## config.mk

```make
export PLATFORM = asap7
export DESIGN_NAME = ext_mem_reader
export DESIGN_NICKNAME = d
export VERILOG_FILES = /design/src/rtl/ext_mem_reader.sv
export SDC_FILE = /design/constraint.sdc
export NUM_CORES = 1
export LEC_CHECK = 0
export BUFFER_PORTS_ARGS = -buffer_cell BUFx2_ASAP7_75t_R
export CORE_MARGIN = 1
export CORE_UTILIZATION = 30
export CORNER = TC
export DETAILED_ROUTE_END_ITERATION = 12
export GPL_ROUTABILITY_DRIVEN = 1
export PLACE_DENSITY = 0.56
export SLEW_MARGIN = 20
export SYNTH_ARGS = -nofsm -noshare
export SYNTH_HDL_FRONTEND = slang
export SYNTH_SLANG_ARGS = --single-unit
```

## constraint.sdc

```tcl
# times in ps, capacitances in fF
create_clock -name clk -period 2090 [get_ports clk]
set_input_delay 209 -clock clk [delete_from_list [all_inputs] [get_ports clk]]
set_output_delay 209 -clock clk [all_outputs]
set_load 5 [all_outputs]
```

## src/rtl/ext_mem_reader.sv

```systemverilog
// ext_mem_reader
//   Fetches one 8x4 pixel tile (two horizontally adjacent 4x4 blocks) from the
//   external frame store via ext_mem_hub as four 2-word bursts, one per row,
//   then presents the left and right blocks on two consecutive valid pulses.
// Ports:
//   clk, rst_n            clock, asynchronous active-low reset
//   ena                   global enable; gates state advance (not word capture)
//   start                 request pulse, sampled in IDLE only
//   pic_num_2to0          frame-store slot
//   pic_width_in_mbs      picture width in MBs
//   pic_height_in_map_units picture height in MBs
//   comp                  0 luma, 1 cb, 2/3 cr
//   tile_x, tile_y        tile column (8 px units), tile row (4 row units)
//   busy                  high from accepted start through last output cycle
//   out_valid, out_blk    output pulse, 0 = left block / 1 = right block
//   out_0..out_15         block pixels, raster order
//   ext_mem_reader_*      hub burst request / read-return interface
`ifndef EXT_BUF_MEM_ADDR_WIDTH
`define EXT_BUF_MEM_ADDR_WIDTH 32
`endif
`ifndef MB_X_BITS
`define MB_X_BITS 8
`endif
`ifndef MB_Y_BITS
`define MB_Y_BITS 8
`endif

module ext_mem_reader (
  input  logic                               clk,
  input  logic                               rst_n,
  input  logic                               ena,
  input  logic                               start,
  input  logic [2:0]                         pic_num_2to0,
  input  logic [`MB_X_BITS-1:0]              pic_width_in_mbs,
  input  logic [`MB_Y_BITS-1:0]              pic_height_in_map_units,
  input  logic [1:0]                         comp,
  input  logic [`MB_X_BITS:0]                tile_x,
  input  logic [`MB_Y_BITS+1:0]              tile_y,
  output logic                               busy,
  output logic                               out_valid,
  output logic                               out_blk,
  output logic [7:0]                         out_0,
  output logic [7:0]                         out_1,
  output logic [7:0]                         out_2,
  output logic [7:0]                         out_3,
  output logic [7:0]                         out_4,
  output logic [7:0]                         out_5,
  output logic [7:0]                         out_6,
  output logic [7:0]                         out_7,
  output logic [7:0]                         out_8,
  output logic [7:0]                         out_9,
  output logic [7:0]                         out_10,
  output logic [7:0]                         out_11,
  output logic [7:0]                         out_12,
  output logic [7:0]                         out_13,
  output logic [7:0]                         out_14,
  output logic [7:0]                         out_15,
  output logic                               ext_mem_reader_burst,
  output logic [4:0]                         ext_mem_reader_burst_len_minus1,
  input  logic                               ext_mem_reader_ready,
  output logic [`EXT_BUF_MEM_ADDR_WIDTH-1:0] ext_mem_reader_addr,
  input  logic [31:0]                        ext_mem_reader_rd_data,
  input  logic                               ext_mem_reader_rd_valid
);

  localparam int AW = `EXT_BUF_MEM_ADDR_WIDTH;

  typedef enum logic [2:0] {IDLE, REQ, WAIT, OUT0, OUT1} state_t;

  state_t          state_q, state_d;
  logic [1:0]      row_q, row_d;
  logic [1:0]      beat_q, beat_d;     // words captured for current row (saturates at 2)
  logic [AW-1:0]   base_q, base_d;
  logic [AW-1:0]   stride_q, stride_d;
  logic [127:0]    left_q, left_d;     // word r of a block at [32r +: 32]
  logic [127:0]    right_q, right_d;
  logic [127:0]    pix_q, pix_d;

  // Address map for the request currently on the inputs
  logic [AW-1:0] w_a, h_a, wh, pic_a, base_c, stride_c, tile_base_c;

  always_comb begin
    w_a   = AW'(pic_width_in_mbs);
    h_a   = AW'(pic_height_in_map_units);
    pic_a = AW'(pic_num_2to0);
    wh    = w_a * h_a;
    base_c   = pic_a * (wh * AW'(384));
    stride_c = w_a << 3;
    case (comp)
      2'd0:    begin base_c = base_c;                   stride_c = w_a << 4; end
      2'd1:    base_c = base_c + wh * AW'(256);
      default: base_c = base_c + wh * AW'(320);
    endcase
    tile_base_c = base_c + ((AW'(tile_y) * stride_c) << 2) + (AW'(tile_x) << 3);
  end

  always_ff @(posedge clk or negedge rst_n) begin
    if (!rst_n) begin
      state_q  <= IDLE;
      row_q    <= '0;
      beat_q   <= '0;
      base_q   <= '0;
      stride_q <= '0;
      left_q   <= '0;
      right_q  <= '0;
      pix_q    <= '0;
    end else begin
      state_q  <= state_d;
      row_q    <= row_d;
      beat_q   <= beat_d;
      base_q   <= base_d;
      stride_q <= stride_d;
      left_q   <= left_d;
      right_q  <= right_d;
      pix_q    <= pix_d;
    end
  end

  always_comb begin
    state_d  = state_q;
    row_d    = row_q;
    beat_d   = beat_q;
    base_d   = base_q;
    stride_d = stride_q;
    left_d   = left_q;
    right_d  = right_q;
    pix_d    = pix_q;

    // Word capture runs regardless of ena so returning beats are never lost
    if (state_q == WAIT && ext_mem_reader_rd_valid && beat_q != 2'd2) begin
      if (beat_q == 2'd0) left_d[{row_q, 5'b0} +: 32]  = ext_mem_reader_rd_data;
      else                right_d[{row_q, 5'b0} +: 32] = ext_mem_reader_rd_data;
      beat_d = beat_q + 2'd1;
    end

    case (state_q)
      IDLE: if (start && ena) begin
        state_d  = REQ;
        row_d    = '0;
        base_d   = tile_base_c;
        stride_d = stride_c;
      end
      REQ: if (ena && ext_mem_reader_ready) begin
        state_d = WAIT;
        beat_d  = '0;
      end
      // Leave on the cycle beat 1 arrives, or later if ena held us after both beats
      WAIT: if (ena && (beat_q == 2'd2 || (ext_mem_reader_rd_valid && beat_q == 2'd1))) begin
        if (row_q == 2'd3) begin
          state_d = OUT0;
          pix_d   = left_q;
        end else begin
          state_d = REQ;
          row_d   = row_q + 2'd1;
        end
      end
      OUT0: if (ena) begin
        state_d = OUT1;
        pix_d   = right_q;
      end
      OUT1: if (ena) state_d = IDLE;
      default: state_d = IDLE;
    endcase
  end

  // A frozen output state must not repeat its pulse, hence the ena gating
  assign busy      = (state_q != IDLE);
  assign out_valid = ena && (state_q == OUT0 || state_q == OUT1);
  assign out_blk   = ena && (state_q == OUT1);

  assign ext_mem_reader_burst            = (state_q == REQ);
  assign ext_mem_reader_burst_len_minus1 = (state_q == REQ) ? 5'd1 : 5'd0;
  assign ext_mem_reader_addr             = (state_q == REQ) ? base_q + stride_q * AW'(row_q) : '0;

  assign out_0  = pix_q[7:0];
  assign out_1  = pix_q[15:8];
  assign out_2  = pix_q[23:16];
  assign out_3  = pix_q[31:24];
  assign out_4  = pix_q[39:32];
  assign out_5  = pix_q[47:40];
  assign out_6  = pix_q[55:48];
  assign out_7  = pix_q[63:56];
  assign out_8  = pix_q[71:64];
  assign out_9  = pix_q[79:72];
  assign out_10 = pix_q[87:80];
  assign out_11 = pix_q[95:88];
  assign out_12 = pix_q[103:96];
  assign out_13 = pix_q[111:104];
  assign out_14 = pix_q[119:112];
  assign out_15 = pix_q[127:120];

endmodule

```

==> results of run 1 <==
## critical path: cells and delay by family
family	cells	cell delay, ps
fa+ha+maj	4	376
compound gates	14	399
simple gates	13	424
xor+xnor	5	208
buf+inv	4	185
## registers in the layout, summed over array words and instances, names as in the netlist
register / flops
left_q: 128
pix_q: 128
right_q: 128
base_q: 25
stride_q: 9
state_q: 3
beat_q: 2
row_q: 2
## through the flow
stage	hold slack (ps)	cell area, µm²	util	setup WS (ps)	cells
floorplan	56.0	502	-	363	4110
global placement	58.6	517	0.323	294	4525
global route	60.6	529	0.330	305	4574
CTS	59.1	527	0.329	370	4569
detailed placement	59.7	517	0.323	268	4525
finish	59.5	529	0.330	365	4574
## cell type report
class / count / area, µm² / area share
inverters: 365 / 16.0 / 0.0302
clock buffers: 35 / 9.48 / 0.0179
tie cells: 435 / 19.0 / 0.0360
multi-input cells: 2665 / 290 / 0.548
flip-flops and latches: 425 / 161 / 0.305
clock inverters: 9 / 1.21 / 0.00229
well taps: 371 / 10.8 / 0.0205
repair buffers: 269 / 21.5 / 0.0407
## cells in the mapped netlist, drive strengths merged (4+ instances only)
| cell type | n | area, µm² |
|---|---|---|
| OA211 | 31 | 3.62 |
| OA31 | 10 | 2.19 |
| XOR2 | 60 | 9.64 |
| OA22 | 5 | 0.729 |
| AOI22 | 11 | 1.60 |
| AO22 | 7 | 0.919 |
| DFFASRHQN | 425 | 161 |
| NOR3 | 12 | 1.92 |
| AND2 | 389 | 34.1 |
| AO21 | 495 | 43.3 |
| OR4 | 20 | 2.04 |
| INV | 365 | 16.0 |
| OA221 | 4 | 0.933 |
| OR2 | 52 | 4.55 |
| OAI22 | 5 | 0.729 |
| AO211 | 15 | 3.50 |
| OR5 | 5 | 0.583 |
| OA21 | 204 | 20.8 |
| XNOR2 | 191 | 30.7 |
| BUF | 220 | 16.5 |
| AND4 | 31 | 3.16 |
| OR3 | 65 | 5.70 |
| NAND2 | 279 | 24.4 |
| AND3 | 95 | 8.33 |
| AO32 | 11 | 1.28 |
| MAJ | 65 | 8.53 |
| AO221 | 17 | 2.48 |
| NAND3 | 6 | 0.962 |
| OAI21 | 34 | 3.97 |
| AOI211 | 7 | 1.22 |
| NOR2 | 330 | 28.9 |
| AOI21 | 40 | 4.67 |
| AO31 | 5 | 1.17 |
| FA | 152 | 31.0 |
## per-layer routing
layer / wire, µm / vias up / GRT usage / part of all wire
M1: - / 12200 / - / -
M2: 4540 / 18903 / 0.180 / 0.42
M7: 0 / - / 0 / 0
M5: 255 / 0 / 0.0116 / 0.024
M3: 5240 / 1397 / 0.145 / 0.48
M4: 784 / 152 / 0.0115 / 0.072
M6: 0 / 0 / 0 / 0
## kinds of logic after synthesis
| group | share of synthesized area |
|---|---|
| AOI/OAI and AO/OA | 0.196 |
| buffers and inverters | 0.0672 |
| and+or+nand+nor | 0.238 |
| DFF | 0.333 |
| other | 0.000181 |
| adders and majority gates | 0.0819 |
| xor gates and xnor gates | 0.0834 |
## worst paths after layout
kind                            cells after the start                   start  slack (ps)                     end
worst max-delay path                               40     pic_width_in_mbs[0]         365  base_q[26]$_DFFE_PN0P_
worst min-delay path                                1   base_q[5]$_DFFE_PN0P_          59   base_q[5]$_DFFE_PN0P_
worst max register to register                      8  state_q[0]$_DFFE_PN0P_        1575   pix_q[92]$_DFFE_PN0P_
worst min register to register                      1   base_q[5]$_DFFE_PN0P_          59   base_q[5]$_DFFE_PN0P_
max in group asynchronous                           3                   rst_n        1740  left_q[76]$_DFFE_PN0P_
min in group asynchronous                           1                   rst_n         112   pix_q[24]$_DFFE_PN0P_
==> flow_metrics.py, run 1 <==
metrics = {
    "sta": {
        "setup_viol": 0,
        "clock-skew-final_ps": 9.90,
        "rsz0062_at_grt": "false",
        "final.period_utilization": 0.825,
        "worstMarginPinSlew_ps": 228,
        "max-slew-margin-rel": 0.287,
        "totalNegativeSetupSlack_ps": 0,
        "slew_violations": 0,
        "max_freq_mhz": 580,
        "min_period_ps": 1725,
        "hold_violations": 0,
    },
    "clock_tree": {
        "cts-buffers-inserted": 24,
        "cts_num_sinks": 425,
        "htreeDepth": 1,
        "cts_setup_buffers": 0,
        "clkSlewWorstSetupHoldPaths_ps": 18,
        "cts_buffer_depth": 3,
        "clock_latency_ps": 97,
        "clockRootBuffer": "BUFx8",
        "cts_tree": "built",
        "cts_resized": 0,
        "holdBufCountCts": 0,
    },
    "critical_path": {
        "crit_type": "input port to flip-flop",
        "cp.required_ps": 2176,
        "critical-path-max-stage-delay_ps": 121,
        "critPathArrivalTime_ps": 1810,
        "cp_slowest_cell": "FAx1",
        "critical_path.max_fanout": 22,
        "endpoint_kind": "flip-flop",
        "crit_top_cell": "AO21x1",
        "critPathLaunchType": "input port",
    },
    "logic_synthesis": {
        "synth_async_sr_flop_share": 1.00,
        "netlist_area_um2": 483,
        "yosys_warnings": 1,
        "ys_ff_latch": 425,
        "ys.flop_type": "DFFASRHQNx1",
        "yosysUniqueCellTypes": 49,
        "synth_cells": 3677,
        "ys_seq_area_frac": 0.333,
        "syn_area_per_cell_um2": 0.131,
    },
    "die": {
        "coreArea_um2": 1600,
        "die_area_um2": 1780,
        "die_w_um": 42.1,
        "rows": 148,
        "num_io_pins": 247,
        "initial_core_util": 0.302,
        "die_y_um": 42.1,
    },
    "placement": {
        "io_buffers": 236,
        "place_hpwl_mm": 8.06,
        "gp_congestion": 0.558,
    },
    "routing": {
        "remaining_drc_errors": 0,
        "detail_route.wl_per_cell_um": 2.37,
        "via_per_inst": 7.14,
        "firstDrtPassIters": 4,
        "drtIter0Drc": 546,
        "drtAntennaViolNets": 0,
        "routed_wl_mm": 10.8,
        "vias": 32652,
    },
    "global_routing": {
        "grt_pass1_vias": 29552,
        "grt_start_max_net_pins": 152,
        "grt_pass1_wl_mm": 16.5,
        "gr-usage-all-layers": 0.0715,
        "gr-total-overflow": 0,
    },
    "final_layout": {
        "fin_nets": 4415,
        "antenna_cells": 0,
        "layout-drive-gt1-share": 0.321,
        "fill_cells": 7636,
        "final_cell_mix": "AO21x1 (495), DFFASRHQNx1 (425), TIEHIx1 (425)",
        "syn_to_final_growth_pct": 9.41,
        "final_common_cell": "AO21x1",
    },
    "run": {
        "maxCapViolCount": 0,
    },
    "status": {
        "status": "finished clean",
    },
    "worst_hold_path": {
        "hp-class": "flip-flop to flip-flop",
    },
}
Power of run 1 is left out: the tool's default activity adds up to more than one toggle a clock period on the data nets, which glitch-free logic cannot reach.
==> inputs of run 2 (changes only) <==
- clock period: 2090 -> 1780 ps (I/O delays scaled with it)
==> run 2 against run 1 <==
Effect of this change:
- the flow now finishes with violations (slew limit)
- critical endpoint unchanged
- die area did not move
- clock skew fell by 0.30 ps
- non-clock buffer count rose by 6
- count of clock-buffer cells in the layout fell by 3
- via count rose by 0.13%
- critical path type unchanged
==> flow_metrics.py, run 2 (synthesis results as in run 1) <==
metrics = {
    "clock_tree": {
        "cts_num_sinks": 425,
        "cts_tree": "built",
        "holdBufCountCts": 0,
        "htreeDepth": 1,
        "cts_setup_buffers": 0,
        "cts_resized": 0,
        "clock_latency_ps": 95,
        "clkSlewWorstSetupHoldPaths_ps": 19,
        "clockRootBuffer": "BUFx8",
        "cts_buffer_depth": 3,
        "cts-buffers-inserted": 23,
    },
    "sta": {
        "hold_violations": 0,
        "setup_viol": 0,
        "worstMarginPinSlew_ps": 320,
        "slew_violations": 6,
        "max_freq_mhz": 609,
        "final.period_utilization": 0.922,
        "totalNegativeSetupSlack_ps": 0,
        "min_period_ps": 1641,
        "clock-skew-final_ps": 9.60,
        "max-slew-margin-rel": -0.00138,
        "worst_hold_slack_ps": 60.1,
        "rsz0062_at_grt": "false",
    },
    "global_routing": {
        "gr-usage-all-layers": 0.0712,
        "grt_pass1_vias": 29650,
        "grt_start_max_net_pins": 152,
        "grt_pass1_wl_mm": 16.5,
        "gr-total-overflow": 0,
    },
    "die": {
        "die_area_um2": 1780,
        "rows": 148,
        "num_io_pins": 247,
        "die_w_um": 42.1,
        "die_y_um": 42.1,
        "initial_core_util": 0.302,
        "coreArea_um2": 1600,
    },
    "final_layout": {
        "layout-drive-gt1-share": 0.321,
        "syn_to_final_growth_pct": 9.38,
        "final_common_cell": "AO21x1",
        "final_cell_mix": "AO21x1 (495), DFFASRHQNx1 (425), TIEHIx1 (425)",
        "largestRegisters": "left_q (128), pix_q (128), right_q (128)",
        "fin_nets": 4420,
        "post-route-util": 0.330,
        "antenna_cells": 0,
    },
    "critical_path": {
        "cp_slowest_cell": "FAx1",
        "crit_type": "input port to flip-flop",
        "crit-reg2reg-launch": "state_q[1]$_DFFE_PN0P_",
        "ff2ff_path_depth": 9,
        "worst_r2r_endpoint": "pix_q[50]$_DFFE_PN0P_",
        "critical-path-max-stage-delay_ps": 176,
        "endpoint_kind": "flip-flop",
        "critical_path.max_fanout": 22,
        "critical_path.top_delay_family": "adder cells",
        "critPathArrivalTime_ps": 1725,
        "crit_top_cell": "FAx1",
        "critPathLaunchType": "input port",
        "reg2reg_slack_ps": 1259,
        "cp.required_ps": 1864,
        "path_buf_inv": 6,
    },
    "placement": {
        "gp_congestion": 0.555,
        "io_buffers": 236,
        "place_hpwl_mm": 8.00,
    },
    "routing": {
        "remaining_drc_errors": 0,
        "drtIter0Drc": 747,
        "via_per_inst": 7.14,
        "routed_wl_mm": 10.7,
        "firstDrtPassIters": 4,
        "detail_route.wl_per_cell_um": 2.34,
        "vias": 32694,
        "drtAntennaViolNets": 0,
    },
    "worst_hold_path": {
        "hp-class": "flip-flop to flip-flop",
        "hold_path_end": "base_q[5]$_DFFE_PN0P_",
        "holdPathStages": 1,
        "hp-start": "base_q[5]$_DFFE_PN0P_",
    },
    "status": {
        "status": "finished, violations left",
        "violations": "slew limit",
    },
    "run": {
        "maxCapViolCount": 0,
    },
}
[run 2: final cells by class]
| cell class | count | area (µm²) |
|---|---|---|
| Multi-Input combinational cell | 2665 | 290 |
| Clock inverter | 9 | 1.06 |
| Sequential cell | 425 | 161 |
| Clock buffer | 32 | 8.50 |
| Tap cell | 371 | 10.8 |
| Timing Repair Buffer | 275 | 22.5 |
| Tie cell | 435 | 19.0 |
| Inverter | 365 | 16.0 |
| Fill cell | 7644 | 1070 |
[run 2: how the worst max path moves through the flow]
stage	slack, ps	end	cells after the start	from
after global routing	74	base_q[26]$_DFFE_PN0P_	40	pic_width_in_mbs[0]
after CTS	155	base_q[26]$_DFFE_PN0P_	40	pic_width_in_mbs[0]
after global placement	67	base_q[26]$_DFFE_PN0P_	40	pic_width_in_mbs[0]
after detailed placement	55	base_q[26]$_DFFE_PN0P_	40	pic_width_in_mbs[0]
after floorplan	84	base_q[26]$_DFFE_PN0P_	41	pic_width_in_mbs[0]
final	139	base_q[26]$_DFFE_PN0P_	40	pic_width_in_mbs[0]
[run 2: through the flow]
step / instance area [µm²] / setup WS (ps) / instances
6_report: 528 / 139 / 4577
5_1_grt: 528 / 74.4 / 4577
4_1_cts: 527 / 155 / 4571
3_5_place_dp: 517 / 55.4 / 4530
3_3_place_gp: 517 / 67.4 / 4528
2_1_floorplan: 502 / 84.2 / 4110
[run 2: worst reg2reg max path, delay by kind of cell, from the launching register on]
family	cells	stage delay, ps
buf+inv	5	224
compound gates	2	118
flops	1	78
simple gates	2	77
[run 2: metal layers]
layer | vias up | global-route usage | wire [µm]
M1 | 12204 | - | -
M2 | 18975 | 0.180 | 4510
M3 | 1360 | 0.144 | 5160
M4 | 155 | 0.0124 | 822
M5 | 0 | 0.0105 | 229
M6 | 0 | 0 | 0
M7 | - | 0 | 0
Power of run 2 is left out for the same reason.
==> inputs of run 3 (changes only) <==
--- a/config.mk
+++ b/config.mk
@@ -7,4 +7,5 @@
 export LEC_CHECK = 0
 export BUFFER_PORTS_ARGS = -buffer_cell BUFx2_ASAP7_75t_R
+export CORE_ASPECT_RATIO = 1.75
 export CORE_MARGIN = 1
 export CORE_UTILIZATION = 30
==> constraint.sdc (replaced) <==
# times in ps, capacitances in fF
create_clock -name clk -period 1780 [get_ports clk]
set_input_delay 356 -clock clk [delete_from_list [all_inputs] [get_ports clk]]
set_output_delay 356 -clock clk [all_outputs]
set_load 5 [all_outputs]
==> run 3 against run 2 <==
Effect of this change:
- the flow now finishes without violations
- non-clock buffer count increased by 32
- sequential share of layout area decreased by 0.49 points
- register-to-register slack got worse by 100 ps
- clock skew increased by 2.9 ps
- hold slack improved by 2.8 ps
- first-iteration DRC count decreased by 17%
- flip-flop and latch count unchanged
==> flow_metrics.py, run 3 (synthesis results as in run 1) <==
metrics = {
    "global_routing": {
        "grt_pass1_wl_mm": 16.9,
        "gr-total-overflow": 0,
        "grt_start_max_net_pins": 133,
        "gr-usage-all-layers": 0.0734,
        "grt_pass1_vias": 30178,
    },
    "routing": {
        "vias": 32530,
        "drtAntennaViolNets": 0,
        "firstDrtPassIters": 4,
        "routed_wl_mm": 11.0,
        "remaining_drc_errors": 0,
        "drtIter0Drc": 623,
        "via_per_inst": 6.88,
        "detail_route.wl_per_cell_um": 2.34,
    },
    "final_layout": {
        "fin_nets": 4450,
        "largestRegisters": "left_q (128), pix_q (128), right_q (128)",
        "layout-drive-gt1-share": 0.327,
        "antenna_cells": 0,
        "final_common_cell": "AO21x1",
        "final_cell_mix": "AO21x1 (495), DFFASRHQNx1 (425), TIEHIx1 (425)",
        "syn_to_final_growth_pct": 11.2,
    },
    "clock_tree": {
        "cts_buffer_depth": 3,
        "cts_setup_buffers": 0,
        "cts_tree": "built",
        "cts-buffers-inserted": 21,
        "cts_num_sinks": 425,
        "holdBufCountCts": 0,
        "htreeDepth": 1,
        "clkSlewWorstSetupHoldPaths_ps": 17,
        "clock_latency_ps": 90,
        "cts_resized": 0,
        "clockRootBuffer": "BUFx16f",
    },
    "critical_path": {
        "endpoint_kind": "flip-flop",
        "cp.required_ps": 1856,
        "path_buf_inv": 6,
        "critPathArrivalTime_ps": 1778,
        "critPathLaunchType": "input port",
        "crit_type": "input port to flip-flop",
        "critical-path-max-stage-delay_ps": 124,
        "critical_path.top_delay_family": "adder cells",
        "crit_top_cell": "FAx1",
        "cp_slowest_cell": "FAx1",
        "critical_path.max_fanout": 10,
    },
    "sta": {
        "rsz0062_at_grt": "false",
        "min_period_ps": 1702,
        "totalNegativeSetupSlack_ps": 0,
        "clock-skew-final_ps": 12.5,
        "setup_viol": 0,
        "max-slew-margin-rel": 0.233,
        "max_freq_mhz": 587,
        "worstMarginPinSlew_ps": 245,
        "final.period_utilization": 0.956,
        "slew_violations": 0,
        "hold_violations": 0,
    },
    "placement": {
        "place_hpwl_mm": 8.39,
        "io_buffers": 236,
        "gp_congestion": 0.557,
    },
    "status": {
        "status": "finished clean",
    },
    "die": {
        "initial_core_util": 0.301,
        "die_area_um2": 1780,
        "die_y_um": 55.1,
        "die_w_um": 32.3,
        "num_io_pins": 247,
        "coreArea_um2": 1600,
        "rows": 196,
    },
    "worst_hold_path": {
        "hp-class": "flip-flop to flip-flop",
    },
    "run": {
        "maxCapViolCount": 0,
    },
}
run 3: cell types whose count changed in the layout (fill, tap and decap cells not counted), sizes merged:
cell and change:
CKINVDC +1, BUF +27, INV +1
run 3: worst paths after layout:
kind                                            start                endpoint  slack, ps  cells past startpoint
max                        pic_height_in_map_units[2]  base_q[26]$_DFFE_PN0P_         78                     39
min                             base_q[5]$_DFFE_PN0P_   base_q[5]$_DFFE_PN0P_         63                      1
max reg2reg                    state_q[1]$_DFFE_PN0P_   pix_q[88]$_DFFE_PN0P_       1157                     12
min reg2reg                     base_q[5]$_DFFE_PN0P_   base_q[5]$_DFFE_PN0P_         63                      1
max in group asynchronous                       rst_n   left_q[6]$_DFFE_PN0P_       1183                      4
min in group asynchronous                       rst_n   pix_q[50]$_DFFE_PN0P_        268                      1
run 3: area by class of cell:
class | instances | area (µm²)
well taps | 491 | 14.3
repair buffers | 307 | 25.7
clock inverters | 11 | 1.60
inverters | 365 | 16.0
clock buffers | 27 | 9.64
tie cells | 435 | 19.0
flip-flops and latches | 425 | 161
multi-input cells | 2665 | 290
fillers | 7592 | 1070
run 3: metrics by stage:
stage | worst slack, ps | std cells | hold WS [ps] | area, µm² | utilization
after floorplan | -16.2 | 4110 | 56.0 | 503 | -
after detailed placement | -6.62 | 4682 | 63.3 | 524 | 0.327
after global placement | 6.31 | 4682 | 62.8 | 524 | 0.327
after global routing | 24.5 | 4726 | 65.0 | 537 | 0.335
after CTS | 87.2 | 4720 | 62.9 | 535 | 0.334
final | 77.7 | 4726 | 62.9 | 537 | 0.335
run 3: per-layer routing:
metal  GRT usage  routed length, µm  part of all wire  vias up
M7             0                  0                 0        -
M6             0                  0                 0        0
M5        0.0101                176             0.016        2
M4        0.0138                779             0.071      113
M3         0.175               6230              0.56     1190
M2         0.153               3860              0.35    18959
M1             -                  -                 -    12266
Power of run 3 is left out for the same reason.
